--- src/rtl/tohost_store_responder.sv ---
// Claims stores to the tohost doubleword, buffers them in a small FIFO and streams them LSB-byte first.
// Also decodes the end-of-test word into sticky done/pass/fail_code status.
module tohost_store_responder #(
  parameter logic [63:0] TOHOST_ADDR = 64'h0000_0000_0000_1000,
  parameter int          FIFO_DEPTH  = 4
) (
  input  logic        clk,
  input  logic        rst,
  input  logic        mem_write,
  input  logic [63:0] mem_addr,
  input  logic [63:0] mem_wdata,
  output logic        tx_valid,
  output logic [7:0]  tx_data,
  input  logic        tx_ready,
  output logic        done,
  output logic        pass,
  output logic [62:0] fail_code,
  output logic        overflow,
  output logic [15:0] word_count
);

  localparam int PW = $clog2(FIFO_DEPTH);
  localparam int CW = PW + 1;
  localparam logic [PW-1:0] PTR_ONE = PW'(1);
  localparam logic [CW-1:0] CNT_ONE = CW'(1);
  localparam logic [CW-1:0] DEPTH_C = CW'(FIFO_DEPTH);

  typedef enum logic {IDLE, SEND} state_t;

  state_t        state_q, state_d;
  logic [63:0]   shift_q, shift_d;
  logic [2:0]    idx_q, idx_d;
  logic [63:0]   fifo_q [FIFO_DEPTH];
  logic [PW-1:0] wr_ptr_q, wr_ptr_d;
  logic [PW-1:0] rd_ptr_q, rd_ptr_d;
  logic [CW-1:0] count_q, count_d;
  logic          done_q, done_d;
  logic          pass_q, pass_d;
  logic [62:0]   fail_code_q, fail_code_d;
  logic          overflow_q, overflow_d;
  logic [15:0]   word_count_q, word_count_d;

  logic match, capture, full, not_empty, push, pop;

  assign match     = mem_write && (mem_addr[63:3] == TOHOST_ADDR[63:3]);
  assign capture   = match && !done_q;
  // Full is judged on the pre-edge count, so a same-cycle pop never makes room.
  assign full      = (count_q == DEPTH_C);
  assign not_empty = (count_q != '0);
  assign push      = capture && !full;

  always_comb begin
    state_d  = state_q;
    shift_d  = shift_q;
    idx_d    = idx_q;
    pop      = 1'b0;
    case (state_q)
      IDLE: begin
        if (not_empty) begin
          pop     = 1'b1;
          shift_d = fifo_q[rd_ptr_q];
          idx_d   = 3'd0;
          state_d = SEND;
        end
      end
      SEND: begin
        if (tx_ready) begin
          if (idx_q != 3'd7) begin
            shift_d = {8'h00, shift_q[63:8]};
            idx_d   = idx_q + 3'd1;
          end else if (not_empty) begin
            pop     = 1'b1;
            shift_d = fifo_q[rd_ptr_q];
            idx_d   = 3'd0;
          end else begin
            state_d = IDLE;
          end
        end
      end
      default: state_d = IDLE;
    endcase
  end

  always_comb begin
    wr_ptr_d     = push ? wr_ptr_q + PTR_ONE : wr_ptr_q;
    rd_ptr_d     = pop ? rd_ptr_q + PTR_ONE : rd_ptr_q;
    count_d      = count_q;
    if (push && !pop) begin
      count_d = count_q + CNT_ONE;
    end else if (pop && !push) begin
      count_d = count_q - CNT_ONE;
    end
    done_d       = done_q;
    pass_d       = pass_q;
    fail_code_d  = fail_code_q;
    overflow_d   = overflow_q || (capture && full);
    word_count_d = word_count_q;
    if (push) begin
      if (word_count_q != 16'hFFFF) begin
        word_count_d = word_count_q + 16'd1;
      end
      if (mem_wdata[0]) begin
        done_d      = 1'b1;
        pass_d      = (mem_wdata[63:1] == 63'd0);
        fail_code_d = mem_wdata[63:1];
      end
    end
  end

  always_ff @(posedge clk) begin
    if (!rst) begin
      state_q      <= IDLE;
      shift_q      <= '0;
      idx_q        <= '0;
      wr_ptr_q     <= '0;
      rd_ptr_q     <= '0;
      count_q      <= '0;
      done_q       <= 1'b0;
      pass_q       <= 1'b0;
      fail_code_q  <= '0;
      overflow_q   <= 1'b0;
      word_count_q <= '0;
    end else begin
      state_q      <= state_d;
      shift_q      <= shift_d;
      idx_q        <= idx_d;
      wr_ptr_q     <= wr_ptr_d;
      rd_ptr_q     <= rd_ptr_d;
      count_q      <= count_d;
      done_q       <= done_d;
      pass_q       <= pass_d;
      fail_code_q  <= fail_code_d;
      overflow_q   <= overflow_d;
      word_count_q <= word_count_d;
    end
  end

  // Storage needs no reset; the pointers and count define what is valid.
  always_ff @(posedge clk) begin
    if (push) begin
      fifo_q[wr_ptr_q] <= mem_wdata;
    end
  end

  assign tx_valid   = (state_q == SEND);
  assign tx_data    = shift_q[7:0];
  assign done       = done_q;
  assign pass       = pass_q;
  assign fail_code  = fail_code_q;
  assign overflow   = overflow_q;
  assign word_count = word_count_q;

endmodule

--- config.mk ---
export PLATFORM = ihp-sg13g2
export DESIGN_NAME = tohost_store_responder
export DESIGN_NICKNAME = d
export VERILOG_FILES = /design/src/rtl/tohost_store_responder.sv
export SDC_FILE = /design/constraint.sdc
export NUM_CORES = 1
export LEC_CHECK = 0
export ABC_AREA = 1
export BUFFER_PORTS_ARGS = -buffer_cell sg13g2_buf_1
export CORE_UTILIZATION = 50
export CTS_CLUSTER_DIAMETER = 50
export CTS_CLUSTER_SIZE = 6
export DETAILED_ROUTE_END_ITERATION = 7
export HOLD_SLACK_MARGIN = 0.02
export MAX_ROUTING_LAYER = Metal4
export PLACE_DENSITY = 0.72
export SYNTH_ARGS = -nofsm -noshare
export SYNTH_HDL_FRONTEND = slang
export SYNTH_SLANG_ARGS = --single-unit
--- constraint.sdc ---
create_clock -name clk -period 2.5 [get_ports clk]
set_input_delay 0 -clock clk [delete_from_list [all_inputs] [get_ports clk]]
set_output_delay 0 -clock clk [all_outputs]
set_load 0.03 [all_outputs]
==> impl_metrics.tcl, run 1 <==
set metrics [dict create \
    status "finished, violations left" \
    violations "max-fanout violations" \
    rsz0062_at_grt "false" \
    port_buffers 219 \
    gr-total-overflow 0 \
    finalSetupTns_ps 0 \
    first_global_vias 17481 \
    nets 3153 \
    syn_inst 2152 \
    report.final.setup_viol 0 \
    crit_family "buffers and inverters" \
    max_clock_freq_ghz 0.477 \
    power.density_nw_per_um2 448 \
    clkTransAtPathRegs_ps 20 \
    crit_slowest_cell "dlygate4sd3_1" \
    insertion_delay_ps 410 \
    synth_cell_types 32 \
    route.antenna.remaining_nets 0 \
    synth_area_leaders "dfrbpq_1 (58%), o21ai_1 (14%), nand2_1 (6.5%)" \
    crit_top_cell "dlygate4sd3_1" \
    synth-seq-cells 415 \
    hold_path_class "in -> reg" \
    cts.htree.levels 4 \
    routed_wl_um 74400 \
    rows 69 \
    ios 223 \
    rr_worst_depth 11 \
    drv_fanout 1 \
    path_depth 10 \
    drive_gt1_share_pct 4.83 \
    die_area_sq_um 90500 \
    grt_pass1_wl_um 116000 \
    cts_buffer_depth 3 \
    synth_area_sq_um 35300 \
    crit_buf_inv 5 \
    maxSlewHeadroom_pct 85.7 \
    drv_cap 0 \
    diodes 0 \
    dp_hpwl_um 56300 \
    fin_worst_skew_ps 6.01 \
    numCtsBuffers 92 \
    ctsResizeCount 0 \
    yosys_warnings 1 \
    first_iter_violations 950 \
    hold_depth 8 \
    wl_per_cell_um 24.5 \
    drc_errors 0 \
    ys_seq_area_share_pct 57.6 \
    vias 17482 \
    fp.dieW_um 301 \
    ir_drop_uv 8990 \
    worstSetupPathType "in -> reg" \
    drv_slew 0 \
    cp-start-kind "primary input" \
    cp_max_fo 3 \
    hold_viol_final 0 \
    initial_utilization_pct 51.0 \
    finalCritPeriodShare_pct 83.8 \
    tightest_slew_ps 359 \
    synth_top_area_share_pct 57.6 \
    syn_avg_cell_area_sq_um 16.4 \
    cp_data_arrival_time_ps 2360 \
    cts_sinks 415 \
    grt_usage_pct 14.6 \
    taps 0 \
    die_h_um 301 \
    area_delta_synth_final_pct 30.0 \
    leakage_nw 1750 \
    cts_tree "built" \
    cts_root_buf "buf_8" \
    vias_per_cell 5.75 \
    grt_max_degree 17 \
    worstSetupEndpointType "register" \
    first_pass_iters 5 \
    cp_cell_sequence "dlygate4sd3_1, buf_1, nor4_1, dlygate4sd3_1, nand4_1, dlygate4sd3_1, nor4_1, dlygate4sd3_1, a21oi_1, nor3_1" \
    fin_crit_ps 2100 \
    yosysTopAreaCell "dfrbpq_1" \
    cp.required_ps 2770 \
    totalPowerFinal_mw 20.6 \
    slowest_delay_ps 460 \
    post-place-ws_ps 480 \
    fin_ws_ps 405 \
    gp_congestion 0.666 \
    coreArea_sq_um 69200 \
    antenna_found_initial 1 \
]
-- worst register-to-register path: cells and delay by family, from the launching register on --
family / cells / stage delay [ps]
buf+inv: 1 / 200
flops: 1 / 210
simple gates: 10 / 1500
-- synthesized netlist by cell type --
library cell  count
nor3_2            4
nor2_1          105
tiehi             1
buf_2            56
buf_8             1
buf_16            1
or2_1             2
a22oi_1          64
nand2_1         316
and2_1            2
or4_1             4
inv_2             2
nand3_1          26
nand3b_1          1
nand2_2           7
buf_4            24
nand2b_1          5
o21ai_1         550
nand4_1          28
a21oi_2           2
inv_1           153
a21oi_1         162
nor2_2            4
nor2b_1          10
and3_1            1
nor4_1           39
dfrbpq_1        415
nor2b_2           2
a21o_1           56
buf_1            95
nor3_1           11
xnor2_1           3
-- final timing paths --
check	endpoint	slack (ps)	startpoint
worst min-delay path	count_q[1]	120	mem_addr[7]
worst min register to register	fifo_q[3][21]	290	fifo_q[3][21]
worst max-delay path	word_count[14]	400	mem_addr[61]
worst max register to register	word_count[4]	480	word_count[1]
-- where the power goes --
group	total, mW	internal [mW]	switching, mW
combinational	2.67	0.855	1.82
clock	8.05	5.70	2.34
sequential	9.84	9.65	0.194
total	20.6	16.2	4.36
-- cells in the final DEF, fill, tap and decap left out, types with 28 or more instances in the layout --
cell           count
dlygate4sd3_1     76
tiehi            415
nand2_1          316
nor2_1           105
o21ai_1          550
buf_16            96
nor4_1            39
a22oi_1           64
dfrbpq_1         415
a21o_1            56
buf_1            445
inv_1            159
a21oi_1          162
nand4_1           28
-- registers in the layout, indices dropped and copies added (netlist names), named ones only --
name,cells
count_q,3
done,1
fail_code,63
fifo_q,256
idx_q,3
overflow,1
pass,1
rd_ptr_q,2
shift_q,64
tx_valid,1
word_count,16
wr_ptr_q,2
-- through the flow --
step	hold slack [ps]	instances	area, sq um	utilization [%]
floorplan	164	2566	38300	-
global placement	261	2851	40100	58.0
detailed placement	276	2851	40100	58.0
CTS	79.5	3042	45900	66.3
global route	113	3042	45900	66.3
finish	120	3042	45900	66.3
-- what timing repair did --
| action | CTS | global route |
|---|---|---|
| setup buffers | 0 | 0 |
| hold buffers | 76 | 0 |
| endpoints found under the hold margin | 326 | 0 |
-- cell type report --
type / instances / area (sq um)
tie: 415 / 3010
multi-input combinational: 1404 / 12500
clock inverter: 15 / 102
fill: 3330 / 23300
inverter: 155 / 847
clock buffer: 100 / 4450
sequential: 415 / 20300
timing repair buffer: 538 / 4670
-- metal layers --
layer | GRT usage, % | vias up | wire length (um)
Metal1 | - | 9050 | -
Metal2 | 27.3 | 7980 | 41200
Metal3 | 15.9 | 452 | 30500
Metal4 | 0.273 | 0 | 2720
Metal5 | - | - | 0
-- cells by family (layout without fill, tap and decap cells) --
| group | Yosys count | count (layout) | synth area share (%) |
|---|---|---|---|
| other cells | 1 | 415 | 0.0205 |
| xor+xnor | 3 | 3 | 0.123 |
| compound gates | 834 | 834 | 22.3 |
| buf+inv | 332 | 808 | 6.97 |
| flops | 415 | 415 | 57.6 |
| simple gates | 567 | 567 | 13.0 |
Note: power is estimated with default switching activity, not from simulation.
==> run 2, diff against run 1 <==
ABC_AREA = 0   (was 1)
PLACE_DENSITY = 0.75   (was 0.72)
clock period = 1.8 ns   (was 2.5 ns; I/O delays follow)
==> impl_metrics.tcl, run 2 <==
set metrics [dict create \
    totalPowerFinal_mw 25.5 \
    crit_slowest_cell "dfrbpq_1" \
    insertion_delay_ps 410 \
    synth_comb_area_leader "multiplexers" \
    yosysTopAreaCell "dfrbpq_1" \
    grt_max_degree 17 \
    gp_congestion 0.607 \
    report.final.setup_viol 0 \
    synth_simple_gate_area_share_pct 7.48 \
    initial_utilization_pct 50.4 \
    fill_cells 3066 \
    dr_wl_metal4_um 1890 \
    grt_usage_pct 13.2 \
    slowest_delay_ps 190 \
    status "finished, violations left" \
    cp_cell_sequence "nor4_1, nand4_1, nor4_2, buf_2, buf_1, buf_1, nand3b_1, mux2_1, mux2_1" \
    drv_cap 0 \
    nets 2394 \
    finalCritPeriodShare_pct 92.7 \
    antenna_found_initial 0 \
    synth_cell_types 35 \
    worstSetupPathType "reg -> reg" \
    port_buffers 219 \
    violations "max-fanout violations" \
    post-route-util_pct 64.4 \
    worstSetupEndpointType "register" \
    p_switching_mw 4.08 \
    hold_path_class "in -> reg" \
    dp_hpwl_um 49300 \
    cts_buffer_depth 3 \
    post_synth_xor_area_fraction_pct 0.368 \
    cts_sinks 415 \
    first_global_vias 14294 \
    max_clock_freq_ghz 0.599 \
    metal3_length_um 27200 \
    syn_avg_cell_area_sq_um 23.7 \
    syn_inst 1497 \
    synth_compound_area_share_pct 5.18 \
    power_frac_comb_pct 5.2 \
    fin_worst_skew_ps 6.45 \
    wl_per_cell_um 29.1 \
    p_int_mw 21.4 \
    cp.required_ps 2090 \
    finalSetupTns_ps 0 \
    leakage_nw 1940 \
    synth_top_area_share_pct 57.3 \
    cts.htree.levels 4 \
    drv_slew 0 \
    register_area_sq_um 20300 \
    synth_area_sq_um 35500 \
    synth-seq-cells 415 \
    routed_wl_um 66400 \
    netlist_top_cells_count "dfrbpq_1 (415), mux2_1 (325), buf_1 (135)" \
    drive_gt1_share_pct 8.18 \
    synth_area_leaders "dfrbpq_1 (57%), mux2_1 (17%), mux4_1 (6.9%)" \
    top_register "fifo_q" \
    first_iter_violations 659 \
    power.density_nw_per_um2 562 \
    rsz0062_at_grt "false" \
    grt_pass1_wl_um 103000 \
    crit_family "simple AND/OR/NAND/NOR gates" \
    diodes 0 \
    coreArea_sq_um 70400 \
    first_pass_iters 5 \
    fin_crit_ps 1670 \
    yosysMostFrequentCell "dfrbpq_1" \
    synthMuxAreaShare_pct 23.5 \
    rows 70 \
    ios 223 \
    vias 13084 \
    taps 0 \
    mostFrequentLayoutCells "dfrbpq_1 (415), tiehi (415), mux2_1 (325)" \
    largest_register_ffs 256 \
    drv_fanout 1 \
    wl_metal2_um 37300 \
    vias_per_cell 5.73 \
    cts_tree "built" \
    ys_seq_area_share_pct 57.3 \
    tightest_slew_ps 341 \
    yosys_warnings 1 \
    synth_ff_type "dfrbpq_1" \
    drc_errors 0 \
    die_area_sq_um 90900 \
    crit_buf_inv 3 \
    hold_viol_final 0 \
    cp_max_fo 7 \
    cp-start-kind "register" \
    numCtsBuffers 92 \
    p_clk_share_pct 43.9 \
    multi_input_area_sq_um 13000 \
    swShare_pct 16.0 \
    ir_drop_uv 14500 \
    seqPwrFrac_pct 50.9 \
    maxSlewHeadroom_pct 86.4 \
    die_h_um 301 \
    fp.dieW_um 301 \
    clkTransAtPathRegs_ps 20 \
    route.antenna.remaining_nets 0 \
    cts_root_buf "buf_8" \
    area_delta_synth_final_pct 27.7 \
    cp_data_arrival_time_ps 1950 \
    gr-total-overflow 0 \
]
[run 2: cell types whose count changed in the layout (fill, tap and decap cells not counted), sizes merged, moves of 64 or more]
cell	before	now
o21ai	550	122
mux2	0	325
nand2	323	15
inv	170	26
a21oi	164	67
nor2	109	27
and2	2	75
buf	562	489
mux4	0	64
[run 2: stage by stage]
step	instances	worst slack [ps]	area, sq um	hold WS (ps)
global placement	2097	104	39600	235
floorplan	1911	275	38500	208
global route	2285	5.55	45300	44.0
detailed placement	2097	95.4	39600	251
finish	2285	132	45300	54.5
CTS	2283	84.6	45300	23.6
[run 2: final timing paths]
| path | slack [ps] | startpoint | endpoint | depth (start not counted) |
|---|---|---|---|---|
| worst min-delay path | 50 | mem_addr[59] | wr_ptr_q[0] | 6 |
| worst max-delay path | 130 | done | count_q[0] | 9 |
| worst max register to register | 130 | done | count_q[0] | 9 |
| worst min register to register | 280 | overflow | overflow | 2 |
[run 2: routing by layer]
layer   track usage [%]  share of wire [%]  up-vias
Metal5                -                  0        -
Metal1                -                  -     6855
Metal3             14.3                 41      249
Metal2             24.6                 56     5980
Metal4            0.300                2.8        0
[run 2: area by class of cell]
class	count	share of cell area [%]
Clock buffer	100	9.81
Clock inverter	17	0.240
Inverter	9	0.108
Multi-Input combinational cell	871	28.6
Sequential cell	415	44.8
Tie cell	415	6.64
Timing Repair Buffer	458	9.79
[run 2: cell families after synthesis]
group                  after synthesis
AO/OA/AOI/OAI                      200
flip-flops                         415
multiplexers                       389
buffers and inverters              210
other                                1
XOR/XNOR                             9
AND/OR/NAND/NOR                    273
[run 2: repair_timing]
item	CTS	global route
hold buffers	69	0
hold endpoints to repair	337	0
endpoints found under the setup margin	0	13
resized for setup	0	1
setup buffers	0	2
[run 2: tightest hold or removal path: stages]
cell	delay, ps
buf_1	60
nor4_2	50
and4_1	120
nand3b_1	80
xnor2_1	80
nor2_1	30
[run 2: power by group through the flow]
stage,logic [mW],clock network (mW),registers (mW)
finish,1.33,11.2,13.0
global route,1.45,11.6,13.0
CTS,1.30,11.2,13.0
detailed placement,1.20,0,13.1
global placement,1.18,0,13.1
floorplan,0.934,0,13.0
==> run 3, diff against run 2 <==
CORE_MARGIN = 22   (was default)
==> impl_metrics.tcl, run 3 (same netlist as run 2, synthesis figures left out) <==
set metrics [dict create \
    status "finished, violations left" \
    top_register "fifo_q" \
    vias 13144 \
    insertion_delay_ps 410 \
    cts_root_buf "buf_8" \
    maxSlewHeadroom_pct 84.5 \
    grt_max_degree 17 \
    port_buffers 219 \
    rows 70 \
    cts_buffer_depth 3 \
    rsz0062_at_grt "true" \
    numCtsBuffers 93 \
    taps 0 \
    die_h_um 310 \
    drive_gt1_share_pct 9.00 \
    diodes 0 \
    reg2reg_from "done" \
    leakage_nw 1920 \
    cts_tree "built" \
    slowest_delay_ps 190 \
    cp-start-kind "register" \
    fp.dieW_um 310 \
    startpoint "done" \
    cts.htree.levels 4 \
    cp_cell_sequence "nor4_2, nand4_1, buf_2, nor4_2, buf_1, and3_2, buf_8, buf_16, buf_16, buf_1, mux2_1, and2_1" \
    route.antenna.remaining_nets 0 \
    drv_slew 0 \
    area_delta_synth_final_pct 29.6 \
    drv_cap 0 \
    cp_data_arrival_time_ps 1980 \
    design_area_sq_um 46000 \
    power.density_nw_per_um2 557 \
    first_pass_iters 5 \
    drc_errors 0 \
    report.final.setup_viol 0 \
    fin_worst_skew_ps 7.01 \
    cts_sinks 415 \
    hp-start "mem_addr[59]" \
    fin_crit_ps 1690 \
    layout_commonest_cell "tiehi" \
    first_iter_violations 563 \
    hold_viol_final 0 \
    grt_usage_pct 12.8 \
    clkTransAtPathRegs_ps 20 \
    wl_per_cell_um 30.1 \
    ios 223 \
    post_dp_cell_area_sq_um 39700 \
    max_clock_freq_ghz 0.592 \
    gp_congestion 0.669 \
    finalCritPeriodShare_pct 93.9 \
    fill_cells 3020 \
    die_area_sq_um 96400 \
    worstSetupPathType "reg -> reg" \
    tightest_slew_ps 388 \
    nets 2410 \
    coreArea_sq_um 70400 \
    first_global_vias 14249 \
    cp_max_fo 8 \
    initial_utilization_pct 50.4 \
    grt_pass1_wl_um 105000 \
    vias_per_cell 5.71 \
    antenna_found_initial 0 \
    dp_cells 2102 \
    dp_hpwl_um 50800 \
    gr-total-overflow 0 \
    multi_input_area_sq_um 13000 \
    drv_fanout 1 \
    mostFrequentLayoutCells "tiehi (415), dfrbpq_1 (414), mux2_1 (325)" \
    violations "max-fanout violations" \
    ir_drop_uv 5650 \
    crit_slowest_cell "dfrbpq_2" \
    worstSetupEndpointType "register" \
    largest_register_ffs 256 \
    final_cells 2301 \
    hold_path_class "in -> reg" \
    routed_wl_um 69300 \
    cp.required_ps 2090 \
    register_area_sq_um 20300 \
]
run 3: final timing paths:
kind,end,slack [ps],cells after the start
hold reg to reg,overflow,300,2
setup reg to reg,fail_code[61],110,12
hold / removal,wr_ptr_q[0],70,6
setup / recovery,fail_code[61],110,12
run 3: layout make-up:
| cell class | instances | share of cell area [%] |
|---|---|---|
| Inverter | 9 | 0.106 |
| Tie cell | 415 | 6.55 |
| Multi-Input combinational cell | 871 | 28.2 |
| Timing Repair Buffer | 473 | 10.9 |
| Sequential cell | 415 | 44.2 |
| Clock buffer | 103 | 9.82 |
| Clock inverter | 15 | 0.209 |
run 3: power breakdown:
part | switching, mW | internal [mW]
clock network | 3.28 | 8.04
registers | 0.115 | 12.9
logic | 0.720 | 0.627
run 3: layer usage:
metal	up-vias	share of wire, %	global-route usage, %	routed length, um
Metal5	-	0	-	0
Metal4	0	1.4	0.0705	980
Metal3	190	41	13.8	28400
Metal2	6052	58	24.2	39900
Metal1	6902	-	-	-
run 3: repair_timing:
action | CTS | global route
endpoints found under the setup margin | 249 | 304
resized for setup | 11 | 57
hold buffers | 68 | 0
pin swaps | 3 | 5
setup buffers | 4 | 9
endpoints found under the hold margin | 336 | 0
run 3: critical path, delay by kind of cell, from the launching register on:
kind / cells / cell delay [ps]
AND/OR/NAND/NOR: 5 / 670
buffers and inverters: 6 / 570
flip-flops: 1 / 190
multiplexers: 1 / 160
run 3: metrics by stage:
step	hold WS (ps)	setup TNS (ps)	utilization, %	power [mW]	worst slack [ps]
2_1_floorplan	208	0	-	13.9	275
3_3_place_gp	240	-353	56.4	14.2	-20.9
3_5_place_dp	269	-10630	56.4	14.3	-225
4_1_cts	46.6	0	64.6	25.7	1.03
5_1_grt	68.8	-1500	65.4	26.2	-37.9
6_report	70.6	0	65.4	25.6	111
